==> config.mk <==
export PLATFORM = ihp-sg13g2
export DESIGN_NAME = motion_seg_queue
export DESIGN_NICKNAME = d
export VERILOG_FILES = /design/src/rtl/motion_seg_queue.sv
export SDC_FILE = /design/constraint.sdc
export NUM_CORES = 1
export LEC_CHECK = 0
export BUFFER_PORTS_ARGS = -buffer_cell sg13g2_buf_1
export CORE_MARGIN = 30
export CORE_UTILIZATION = 25
export CTS_CLUSTER_DIAMETER = 30
export DETAILED_ROUTE_END_ITERATION = 7
export GPL_TIMING_DRIVEN = 0
export PLACE_DENSITY = 0.39
export SYNTH_ARGS = -nofsm -noshare
export SYNTH_HDL_FRONTEND = slang
export SYNTH_SLANG_ARGS = --single-unit
==> constraint.sdc <==
create_clock -name clk -period 1.4 [get_ports clk]
set_input_delay 0.14 -clock clk [delete_from_list [all_inputs] [get_ports clk]]
set_output_delay 0.14 -clock clk [all_outputs]
set_load 0.02 [all_outputs]
==> src/rtl/motion_seg_queue.sv <==
// Segment FIFO and load sequencer in front of the acceleration step generator.
// Chains queued (dt, steps) segments into the generator with no idle cycles and tracks error flags.
module motion_seg_queue #(
    parameter int DEPTH_LOG2 = 4
) (
    input  logic                  clk,
    input  logic                  reset,
    input  logic [31:0]           wr_dt,
    input  logic [31:0]           wr_steps,
    input  logic                  wr_en,
    input  logic                  run,
    input  logic                  abort,
    input  logic                  clr_flags,
    input  logic                  gen_done,
    input  logic                  gen_stopped,
    output logic [31:0]           dt_val,
    output logic [31:0]           steps_val,
    output logic                  load,
    output logic                  gen_reset,
    output logic                  full,
    output logic [DEPTH_LOG2:0]   level,
    output logic                  busy,
    output logic [31:0]           seg_count,
    output logic                  overflow,
    output logic                  underrun,
    output logic                  bad_seg
);

    localparam int                 DEPTH     = 1 << DEPTH_LOG2;
    localparam logic [DEPTH_LOG2:0] CNT_ONE   = (DEPTH_LOG2+1)'(1);
    localparam logic [DEPTH_LOG2:0] DEPTH_CNT = CNT_ONE << DEPTH_LOG2;

    typedef enum logic [1:0] {
        ST_IDLE  = 2'd0,
        ST_RUN   = 2'd1,
        ST_ABORT = 2'd2
    } state_e;

    state_e                 state_q, state_d;
    logic [DEPTH_LOG2-1:0]  wr_ptr_q, wr_ptr_d;
    logic [DEPTH_LOG2-1:0]  rd_ptr_q, rd_ptr_d;
    logic [DEPTH_LOG2:0]    count_q, count_d;
    logic [31:0]            seg_count_q, seg_count_d;
    logic                   gen_reset_q, gen_reset_d;
    logic                   overflow_q, overflow_d;
    logic                   underrun_q, underrun_d;
    logic                   bad_seg_q, bad_seg_d;
    logic [63:0]            mem_q [DEPTH];

    logic                   full_s;
    logic                   empty_s;
    logic                   load_s;
    logic                   push_s;
    logic                   fields_ok_s;
    logic                   ovf_evt_s;
    logic                   bad_evt_s;
    logic                   und_evt_s;
    logic                   seg_done_s;

    always_comb begin
        full_s      = (count_q == DEPTH_CNT);
        empty_s     = (count_q == '0);
        fields_ok_s = (wr_dt != 32'd0) && (wr_steps != 32'd0);
        load_s      = run && !abort && !empty_s &&
                      (((state_q == ST_IDLE) && gen_stopped) ||
                       ((state_q == ST_RUN) && gen_done));
        // A full FIFO still accepts a push when the head is popped in the same cycle
        push_s      = wr_en && !abort && fields_ok_s && (!full_s || load_s);
        ovf_evt_s   = wr_en && !abort && full_s && !load_s;
        bad_evt_s   = wr_en && !abort && !fields_ok_s;
        seg_done_s  = (state_q == ST_RUN) && gen_done && !abort;
        und_evt_s   = seg_done_s && !load_s && run && empty_s;

        wr_ptr_d    = wr_ptr_q;
        rd_ptr_d    = rd_ptr_q;
        count_d     = count_q;
        if (abort) begin
            rd_ptr_d = wr_ptr_q;
            count_d  = '0;
        end else begin
            if (push_s) begin
                wr_ptr_d = wr_ptr_q + DEPTH_LOG2'(1);
            end else begin
                wr_ptr_d = wr_ptr_q;
            end
            if (load_s) begin
                rd_ptr_d = rd_ptr_q + DEPTH_LOG2'(1);
            end else begin
                rd_ptr_d = rd_ptr_q;
            end
            if (push_s && !load_s) begin
                count_d = count_q + CNT_ONE;
            end else if (load_s && !push_s) begin
                count_d = count_q - CNT_ONE;
            end else begin
                count_d = count_q;
            end
        end

        state_d = state_q;
        case (state_q)
            ST_IDLE: begin
                if (load_s) begin
                    state_d = ST_RUN;
                end else begin
                    state_d = ST_IDLE;
                end
            end
            ST_RUN: begin
                if (gen_done && !load_s) begin
                    state_d = ST_IDLE;
                end else begin
                    state_d = ST_RUN;
                end
            end
            ST_ABORT: state_d = ST_IDLE;
            default:  state_d = ST_IDLE;
        endcase
        if (abort) begin
            state_d = ST_ABORT;
        end else begin
            state_d = state_d;
        end

        gen_reset_d = abort;
        if (seg_done_s) begin
            seg_count_d = seg_count_q + 32'd1;
        end else begin
            seg_count_d = seg_count_q;
        end

        // A flag-setting event in the clear cycle keeps the flag set
        overflow_d = ovf_evt_s || (overflow_q && !clr_flags);
        underrun_d = und_evt_s || (underrun_q && !clr_flags);
        bad_seg_d  = bad_evt_s || (bad_seg_q && !clr_flags);
    end

    // Control and status registers
    always_ff @(posedge clk) begin
        if (reset) begin
            state_q     <= ST_IDLE;
            wr_ptr_q    <= '0;
            rd_ptr_q    <= '0;
            count_q     <= '0;
            seg_count_q <= 32'd0;
            gen_reset_q <= 1'b0;
            overflow_q  <= 1'b0;
            underrun_q  <= 1'b0;
            bad_seg_q   <= 1'b0;
        end else begin
            state_q     <= state_d;
            wr_ptr_q    <= wr_ptr_d;
            rd_ptr_q    <= rd_ptr_d;
            count_q     <= count_d;
            seg_count_q <= seg_count_d;
            gen_reset_q <= gen_reset_d;
            overflow_q  <= overflow_d;
            underrun_q  <= underrun_d;
            bad_seg_q   <= bad_seg_d;
        end
    end

    // Segment storage; contents are only meaningful below the occupancy count
    always_ff @(posedge clk) begin
        if (push_s) begin
            mem_q[wr_ptr_q] <= {wr_dt, wr_steps};
        end
    end

    always_comb begin
        dt_val    = mem_q[rd_ptr_q][63:32];
        steps_val = mem_q[rd_ptr_q][31:0];
        load      = load_s;
        gen_reset = gen_reset_q;
        full      = full_s;
        level     = count_q;
        busy      = (state_q != ST_IDLE);
        seg_count = seg_count_q;
        overflow  = overflow_q;
        underrun  = underrun_q;
        bad_seg   = bad_seg_q;
    end

endmodule

==> reports/results.tsv, run 1 <==
metric	value	unit
fill cell count	21500	
CORE AREA	371000	um^2
final period utilization	1.40	
Detailed Place HPWL	183	mm
CTS buffer count	506	
die width	671	um
first drt pass iteration count	4	
clock sink count	1078	
Post-route DRC	0	
setup ws final	-0.565	ns
IO buf count	113	
I/O pin total	180	
post-synth cell types	37	
Worst Path Arrival	2.30	ns
Max Cap Viol	0	
Detail Route Metal3 WL	119	mm
row count	161	
pins over their slew limit	0	
clock buffer depth	4	
synth top area cells	dfrbpq_1, mux2_1, mux4_1, buf_8, buf_16	
vias in the first global route	34500	
Worst Path Required	1.74	ns
WS Path Type	input port to register	
Post-Synthesis Cells	3062	
Worst-path clk slew	0.02	ns
pin count of the biggest net entering global routing	17	
skew final	0.0123	ns
area leader, netlist	dfrbpq_1	
prevailing post-synth register cell	dfrbpq_1	
Via density	5.51	
worst-margin pin slew	0.403	ns
worst hold path depth	5	
H-tree depth	6	
via count	31100	
Reg2Reg Depth	19	
CP Max Fanout	7	
initial antenna violation count	5	
Metal4 WL	1.70	mm
status	complete, but fails checks	
flop2flop setup slack	-0.46	ns
# setup viols final	1109	
Placement Setup Slack	-2.32	ns
Cell Pwr Density	849	nW/um^2
Post-Route Utilization	0.393	
Well Taps	0	
first-pass GRT wire length	343	mm
relative slew slack	0.839	
CP max stage cell	and4_1	
fin nets	5422	
register area	52800	um^2
Max Freq	509	MHz
Initial Utilization	0.251	
WL Metal2	135	mm
Fin. Hold Viols	0	
Layout area overhead	56.4	%
Mapped Area	93200	um^2
max-fanout violation count	1	
failing checks	max-fanout violations, negative setup slack	
Tmin final	1.96	ns
Critical R2R Capture	level[2]	
Total GRT Usage	0.0717	
most frequent cell after synthesis	dfrbpq_1	
Seq/Total Area, Yosys	0.567	
most used cell, CP	buf_16	
die height	671	um
hold_sp	wr_en	
Overflow after GRT	0	
RSZ-0062 raised after global routing	yes	
Post-synth top cells	dfrbpq_1, mux2_1, mux4_1	
Final ANT Viol Nets	0	
initial drt markers	1181	
area occupied by multi-input gates	33500	um^2
drt total wl	256	mm
Critical path buffers and inverters	10	
Setup crit end kind	register	
top cell type's share of synthesized area	0.567	
CP Cell Sequence	buf_8, nor4_2, and4_1, a221oi_1, buf_4, and2_2, buf_16, buf_16, nand3_1, buf_2, buf_16, buf_16, buf_16, buf_16, buf_4, mux2_1	
TritonCTS clock tree	built	
Setup TNS Final	-481.60	ns
Post-Layout Cell Count	5653	
Final Wtd Congestion	0.478	
Ys Warns	1	
layout cell share with drive strength beyond 1	0.240	
Routed WL per cell	45.3	um
Leak	15700	nW
Max stage delay on crit path	0.46	ns
worst vdd ir	12200	uV
die area	450000	um^2
Startpoint Class	input port	
root buffer cell	buf_16	
R2R Path Start	state_q[0]	
HP Class	input port to register	
delay-heaviest family, CP	simple AND/OR/NAND/NOR gates	
syn_area_per_cell	30.4	um^2
dpl cells	4506	
n_diodes	0	
clock latency at the later pin of the worst-skew pair	0.47	ns
Yosys reg bits	1078	
Hold EP	bad_seg	
## cells by family (layout without fill, tap and decap cells)
family	count (synthesis)	after routing	share of synthesized area
multiplexers	1345	1345	0.330
XOR/XNOR	41	41	0.00638
AO/OA/AOI/OAI	21	21	0.00224
other	1	1078	0.0000779
buffers and inverters	393	1907	0.0741
flip-flops	1078	1078	0.567
AND/OR/NAND/NOR	183	183	0.0204
## per-stage QoR
step	hold WS, ns	area (um^2)	total power [mW]
finish	0.137	146000	124
detailed placement	0.300	105000	49.3
global route	0.0233	146000	127
CTS	0.00966	140000	124
global placement	0.295	103000	49.2
floorplan	0.254	102000	47.7
## state kept, by name, indices dropped and copies added, names as in the netlist, named ones only
register,flops
mem_q,1024
seg_count,32
wr_ptr_q,4
rd_ptr_q,4
overflow,1
bad_seg,1
state_q,2
level,5
underrun,1
## metal layers
metal / global-route usage / part of all wire / vias up
Metal5: 0 / 0 / -
Metal4: 0.000199 / 0.0066 / 0
Metal3: 0.123 / 0.46 / 173
Metal2: 0.167 / 0.53 / 14400
Metal1: - / - / 16600
## cell usage in the layout, fill, tap and decap left out, types with 19 or more instances in the layout
master,n
tiehi,1078
dfrbpq_1,1068
mux2_1,1025
buf_16,868
buf_1,325
mux4_1,320
buf_8,235
inv_1,189
inv_2,96
dlygate4sd3_1,72
buf_2,64
buf_4,56
nor2_1,50
nand4_1,26
nand3_1,24
xor2_1,24
nor4_2,19
## worst max path at each step
| stage | to | depth (start not counted) | startpoint |
|---|---|---|---|
| global route | steps_val[22] | 7 | register |
| detailed placement | mem_q[12][50] | 16 | wr_dt[2] |
| CTS | steps_val[22] | 7 | register |
| global placement | steps_val[22] | 6 | register |
| finish | mem_q[4][57] | 16 | wr_dt[16] |
| floorplan | mem_q[4][13] | 13 | level[0] |
## final cells by class
class | instances | share of cell area
plain buffers | 353 | 0.0619
inverters | 13 | 0.000660
multi-input cells | 1590 | 0.230
flip-flops and latches | 1078 | 0.362
tie cells | 1078 | 0.0537
clock buffers | 537 | 0.166
clock inverters | 274 | 0.0114
repair buffers | 730 | 0.114
## worst register-to-register path, stage by stage, from the launching register on
cell and delay, ns:
dfrbpq_2 0.18, mux2_1 0.15, nand3_1 0.13, buf_1 0.10
buf_1 0.06, buf_1 0.06, buf_1 0.06, buf_1 0.06
buf_1 0.06, buf_1 0.06, buf_1 0.07, buf_1 0.06
buf_1 0.06, buf_1 0.06, buf_1 0.06, buf_1 0.06
buf_1 0.08, or4_1 0.20, a21oi_1 0.09, nand2b_1 0.08
## timing repair
| action | in CTS | in global routing |
|---|---|---|
| pin swaps | 6 | 9 |
| gates resized for setup | 907 | 354 |
| hold buffers | 72 | 0 |
| hold endpoints to repair | 548 | 0 |
| setup buffers | 125 | 176 |
| gates cloned | 0 | 0 |
| endpoints found under the setup margin | 1110 | 1117 |
## power by group
group	internal (mW)	switching [mW]
logic	3.23	2.42
clock network	55.6	18.1
registers	43.8	0.513
total	103	21.0
(Power assumes the default switching activity.)
==> run 2: changes to the inputs <==
Settings changed: SETUP_SLACK_MARGIN set to 0.3.
==> run 2 against run 1 <==
Effect of this change:
- the run still ends with max-fanout violations, negative setup slack unresolved
- sequential share of layout area is 0.27 points lower
- die area stayed put
- maximum frequency is 0.61% lower
- critical path depth is 8 lower
- hold slack better by 0.020 ns
- register-to-register slack worse by 0.03 ns
- clock skew is 0.0059 ns higher
- sequential power hardly changed
- total power hardly changed
- global-route usage is 0.14 points lower
- critical endpoint is now steps_val[14]
- highest routed layer is now Metal5
==> reports/results.tsv, run 2 (synthesis results as in run 1) <==
metric	value	unit	change
Routed WL per cell	44.1	um	was 45.3 um
WS Path Type	register to output pin		was input port to register
flop2flop setup slack	-0.49	ns	was -0.46 ns
drt total wl	250	mm	was 256 mm
failing checks	max-fanout violations, negative setup slack		unchanged
layout cell share with drive strength beyond 1	0.241		was 0.240
Post-route DRC	0		unchanged
register area	52800	um^2	about the same
Well Taps	0		unchanged
via count	31000		was 31.1k
Largest register FFs	1024		unchanged
Cell Pwr Density	842	nW/um^2	was 849 nW/um^2
worst vdd ir	18300	uV	was 12200 uV
# setup viols final	1118		was 1109
placed cell areas	105000	um^2	about the same
Setup crit end kind	output pin		was register
CORE AREA	371000	um^2	unchanged
most common cell after layout, fill and taps aside	tiehi		unchanged
Layout area overhead	57.6	%	was 56.4%
final period utilization	1.41		was 1.40
Max stage delay on crit path	0.30	ns	was 0.46 ns
Fin. Hold Viols	0		unchanged
die area	450000	um^2	unchanged
worst-margin pin slew	0.415	ns	was 0.403 ns
Detailed Place HPWL	179	mm	was 183 mm
fin nets	5433		was 5422
initial antenna violation count	3		was 5
n_diodes	0		unchanged
clock sink count	1078		unchanged
Largest Register	mem_q		unchanged
TritonCTS clock tree	built		unchanged
Worst Path Required	1.26	ns	was 1.74 ns
RSZ-0062 raised after global routing	yes		unchanged
Startpoint Class	register		was input port
row count	161		unchanged
Leak	15700	nW	about the same
most frequent cells in the layout	tiehi, dfrbpq_1, mux2_1		unchanged
Worst Path Arrival	1.84	ns	was 2.30 ns
die height	671	um	unchanged
Reg2Reg Depth	18		was 19
die width	671	um	unchanged
CTS buffer count	506		unchanged
pins over their slew limit	0		unchanged
CP Cell Sequence	buf_8, buf_16, buf_8, buf_16, buf_16, mux4_1, mux4_1, buf_8		was buf_8, nor4_2, and4_1, a221oi_1, buf_4, and2_2, buf_16, buf_16, nand3_1, buf_2, buf_16, buf_16, buf_16, buf_16, buf_4, mux2_1
HP Class	input port to register		unchanged
Initial Utilization	0.251		unchanged
skew final	0.0182	ns	was 0.0123 ns
Tmin final	1.98	ns	was 1.96 ns
fill cell count	21400		was 21.5k
Max Cap Viol	0		unchanged
I/O pin total	180		unchanged
IO buf count	113		unchanged
H-tree depth	6		unchanged
Final Wtd Congestion	0.475		was 0.478
CP Max Fanout	8		was 7
max-fanout violation count	1		unchanged
root buffer cell	buf_16		unchanged
initial drt markers	1177		was 1181
pin count of the biggest net entering global routing	17		unchanged
Post-Route Utilization	0.396		was 0.393
vias in the first global route	34300		was 34.5k
Overflow after GRT	0		unchanged
first-pass GRT wire length	338	mm	was 343 mm
Worst-path clk slew	0.02	ns	about the same
CP max stage cell	mux4_1		was and4_1
Via density	5.46		was 5.51
post-route cell area	147000	um^2	was 146000 um^2
setup ws final	-0.577	ns	was -0.565 ns
area occupied by multi-input gates	33500	um^2	unchanged
Max Freq	506	MHz	was 509 MHz
Critical R2R Capture	mem_q[8][20]		was level[2]
R2R Path Start	level[0]		was state_q[0]
Total GRT Usage	0.0703		was 0.0717
Setup crit end	steps_val[14]		was mem_q[4][57]
clock latency at the later pin of the worst-skew pair	0.47	ns	about the same
first drt pass iteration count	5		was 4
clock buffer depth	4		unchanged
Final ANT Viol Nets	0		unchanged
status	complete, but fails checks		unchanged
relative slew slack	0.835		was 0.839
==> run 2: cell types whose count changed in the layout (fill, tap and decap cells not counted), sizes merged <==
cell,previous run,this run
inv,287,296
buf,1548,1562
==> run 2: worst min path at each step <==
stage | start | end | slack, ns | cells past startpoint
6_report | wr_steps[16] | bad_seg | 0.16 | 7
5_1_grt | wr_steps[16] | bad_seg | 0.03 | 7
4_1_cts | wr_steps[16] | bad_seg | 0.005 | 7
3_5_place_dp | mem_q[2][25] | mem_q[2][25] | 0.31 | 1
3_3_place_gp | abort | state_q[0] | 0.30 | 2
2_1_floorplan | run | underrun | 0.25 | 2
==> run 2: stage by stage <==
step                TNS (ns)  std cells  hold WS [ns]  setup slack, ns  power, mW
floorplan            -125.75       4139         0.254           -0.175       47.7
global placement    -1044.90       4252         0.303            -1.08       49.2
detailed placement  -2032.08       4506         0.309            -2.47       49.3
CTS                  -494.19       5555       0.00467           -0.766        124
global route         -604.08       5676        0.0319           -0.829        127
finish               -440.34       5676         0.157           -0.577        124
==> run 2: layer usage <==
| layer | share of wire | vias up | routed length (um) | track usage |
|---|---|---|---|---|
| Metal3 | 0.46 | 165 | 115000 | 0.119 |
| Metal2 | 0.54 | 14200 | 134000 | 0.166 |
| Metal4 | 0.0055 | 2 | 1380 | 0 |
| Metal1 | - | 16600 | - | - |
| Metal5 | 0.000024 | - | 6 | 0 |
==> run 2: report_power, final <==
part	internal [mW]	switching [mW]	total, mW
logic	3.12	2.37	5.49
clock network	55.7	18.1	73.8
registers	43.8	0.517	44.3
==> run 2: cell type report <==
cell class,instances,share of cell area
buffer,380,0.0650
sequential,1078,0.360
inverter,13,0.000655
multi-input combinational,1590,0.228
clock inverter,283,0.0117
clock buffer,540,0.165
timing repair buffer,714,0.117
tie,1078,0.0533
==> run 2: timing repair <==
action	4_1_cts	5_1_grt
resized for setup	935	229
endpoints found under the setup margin	1174	1183
hold buffers	72	0
hold endpoints to repair	532	0
gates cloned	0	0
pin swaps	7	3
setup buffers	154	121
==> run 2: worst max-delay path: cells and delay by family, from the launching register on <==
family | cells | cell delay (ns)
buffers and inverters | 6 | 0.60
multiplexers | 2 | 0.53
flip-flops | 1 | 0.23
==> run 3: changes to the inputs <==
Settings changed: CORE_UTILIZATION 25 to 50, PLACE_DENSITY 0.39 to 0.67.
Clock period 1.4 ns to 2.1 ns, I/O delays scaled along.
==> run 3 against run 2 <==
Effect of this change:
- the flow finishes with violations (max-fanout violations)
- count of clock-buffer cells in the layout fell by 89
- register-to-register slack gained 0.61 ns
- flip-flop and latch count stayed put
- global-route usage rose by 4.2 points
- sequential share of layout area is 2.4 points higher
- routed wire length shrank 7.9%
- clock skew decreased by 0.0050 ns
- worst setup slack better by 0.70 ns
- hold slack got worse by 0.070 ns
- via count increased by 5.7%
- critical endpoint is now mem_q[15][13]
- highest routed layer unchanged
==> reports/results.tsv, run 3 (synthesis results as in run 1) <==
metric	value	unit	change
dpl cells	4506		unchanged
first drt pass iteration count	5		unchanged
worst hold path depth	3		was 7
CTS buffer count	398		was 506
first-pass GRT wire length	303	mm	was 338 mm
Tmin final	1.98	ns	
CP max stage cell	dfrbpq_2		was mux4_1
most common cell after layout, fill and taps aside	tiehi		unchanged
clock sink count	1078		unchanged
layout cell share with drive strength beyond 1	0.222		was 0.241
drt total wl	231	mm	was 250 mm
Via density	6.02		was 5.46
Post-Route Utilization	0.740		was 0.396
Layout area overhead	47.6	%	was 57.6%
skew final	0.0132	ns	was 0.0182 ns
Max Freq	505	MHz	
Well Taps	0		unchanged
Initial Utilization	0.501		was 0.251
Post-route DRC	0		unchanged
via count	32800		was 31.0k
setup ws final	0.119	ns	was -0.577 ns
RSZ-0062 raised after global routing	yes		unchanged
worst vdd ir	11300	uV	was 18300 uV
pins over their slew limit	0		unchanged
Max Cap Viol	0		unchanged
# setup viols final	0		was 1118
Overflow after GRT	0		unchanged
I/O pin total	180		unchanged
die height	492	um	was 671 um
Fin. Hold Viols	0		unchanged
final period utilization	0.943		
row count	114		was 161
Startpoint Class	register		unchanged
CP Max Fanout	7		was 8
H-tree depth	6		unchanged
register area	52800	um^2	about the same
WS Path Type	register to register		was register to output pin
Setup crit end kind	register		was output pin
root buffer cell	buf_16		unchanged
Reg2Reg Depth	17		was 18
Post-Layout Cell Count	5438		was 5676
Largest Register	mem_q		unchanged
HP Class	input port to register		unchanged
Worst Path Arrival	2.29	ns	was 1.84 ns
most frequent cells in the layout	tiehi, dfrbpq_1, mux2_1		unchanged
Max stage delay on crit path	0.18	ns	was 0.30 ns
pin count of the biggest net entering global routing	17		unchanged
fill cell count	6325		was 21.4k
Placement Setup Slack	-1.35	ns	was -2.47 ns
IO buf count	113		unchanged
Hold Slack	0.0878	ns	was 0.157 ns
CP Cell Sequence	buf_8, mux2_1, nand3_1, buf_4, nand2_2, buf_8, nand3_1, buf_2, buf_1, or3_1, buf_2, buf_8, buf_16, buf_16, buf_16, buf_1, mux2_1		was buf_8, buf_16, buf_8, buf_16, buf_16, mux4_1, mux4_1, buf_8
Routed WL per cell	42.4	um	was 44.1 um
max-fanout violation count	1		unchanged
initial drt markers	1860		was 1177
Cell Pwr Density	535	nW/um^2	was 842 nW/um^2
Largest register FFs	1024		unchanged
Leak	4710	nW	was 15700 nW
TritonCTS clock tree	built		unchanged
Worst Path Required	2.41	ns	was 1.26 ns
Detailed Place HPWL	149	mm	was 179 mm
status	complete, but fails checks		unchanged
n_diodes	0		unchanged
Total GRT Usage	0.113		was 0.0703
clock latency at the later pin of the worst-skew pair	0.43	ns	was 0.47 ns
die width	492	um	was 671 um
Final Wtd Congestion	0.489		was 0.475
fin nets	5289		was 5433
area occupied by multi-input gates	33500	um^2	about the same
vias in the first global route	34200		was 34.3k
relative slew slack	0.812		was 0.835
Final ANT Viol Nets	0		unchanged
initial antenna violation count	0		was 3
die area	242000	um^2	was 450000 um^2
Setup TNS Final	0	ns	was -440.34 ns
clock buffer depth	4		unchanged
worst-margin pin slew	0.471	ns	was 0.415 ns
failing checks	max-fanout violations		was max-fanout violations, negative setup slack
Worst-path clk slew	0.02	ns	about the same
CORE AREA	186000	um^2	was 371000 um^2
-- run 3: final timing paths --
check | endpoint | from | slack (ns)
worst max-delay path | mem_q[15][13] | state_q[0] | 0.12
worst min-delay path | mem_q[10][33] | wr_dt[1] | 0.09
worst max register to register | mem_q[15][13] | state_q[0] | 0.12
worst min register to register | underrun | underrun | 0.30
-- run 3: final cells by class --
| class | instances | share of cell area |
|---|---|---|
| Clock inverter | 170 | 0.00832 |
| Tie cell | 1078 | 0.0569 |
| Multi-Input combinational cell | 1590 | 0.244 |
| Sequential cell | 1078 | 0.384 |
| Clock buffer | 451 | 0.141 |
| Timing Repair Buffer | 678 | 0.0999 |
| Buffer | 380 | 0.0655 |
| Inverter | 13 | 0.000699 |
-- run 3: where the power goes --
group | internal [mW] | switching [mW] | total [mW]
clock | 29.8 | 10.5 | 40.3
combinational | 2.08 | 1.61 | 3.70
sequential | 29.2 | 0.396 | 29.6
total | 61.1 | 12.5 | 73.6
-- run 3: worst max-delay path: cells and delay by family (launching register included) --
family        cells  cell delay (ns)
simple gates      4             0.39
flops             1             0.18
mux               2             0.30
buf+inv          11             0.99
-- run 3: metal layers --
layer   vias up  wire, um  track usage
Metal1    16100         -            -
Metal2    15800    122000        0.266
Metal3      845    101000        0.189
Metal4       12      8490      0.00403
Metal5        -        30            0
-- run 3: through the flow --
| stage | cell area, um^2 | total power [mW] |
|---|---|---|
| floorplan | 101000 | 31.8 |
| global placement | 102000 | 32.6 |
| detailed placement | 104000 | 32.7 |
| CTS | 132000 | 73.1 |
| global route | 138000 | 74.9 |
| finish | 138000 | 73.6 |
-- run 3: repair_timing --
action                                  in CTS  in global routing
resized for setup                          765                297
setup buffers                               84                137
hold endpoints to repair                   429                  8
hold buffers                                85                  5
pin swaps                                    5                  9
endpoints found under the setup margin    1063               1007
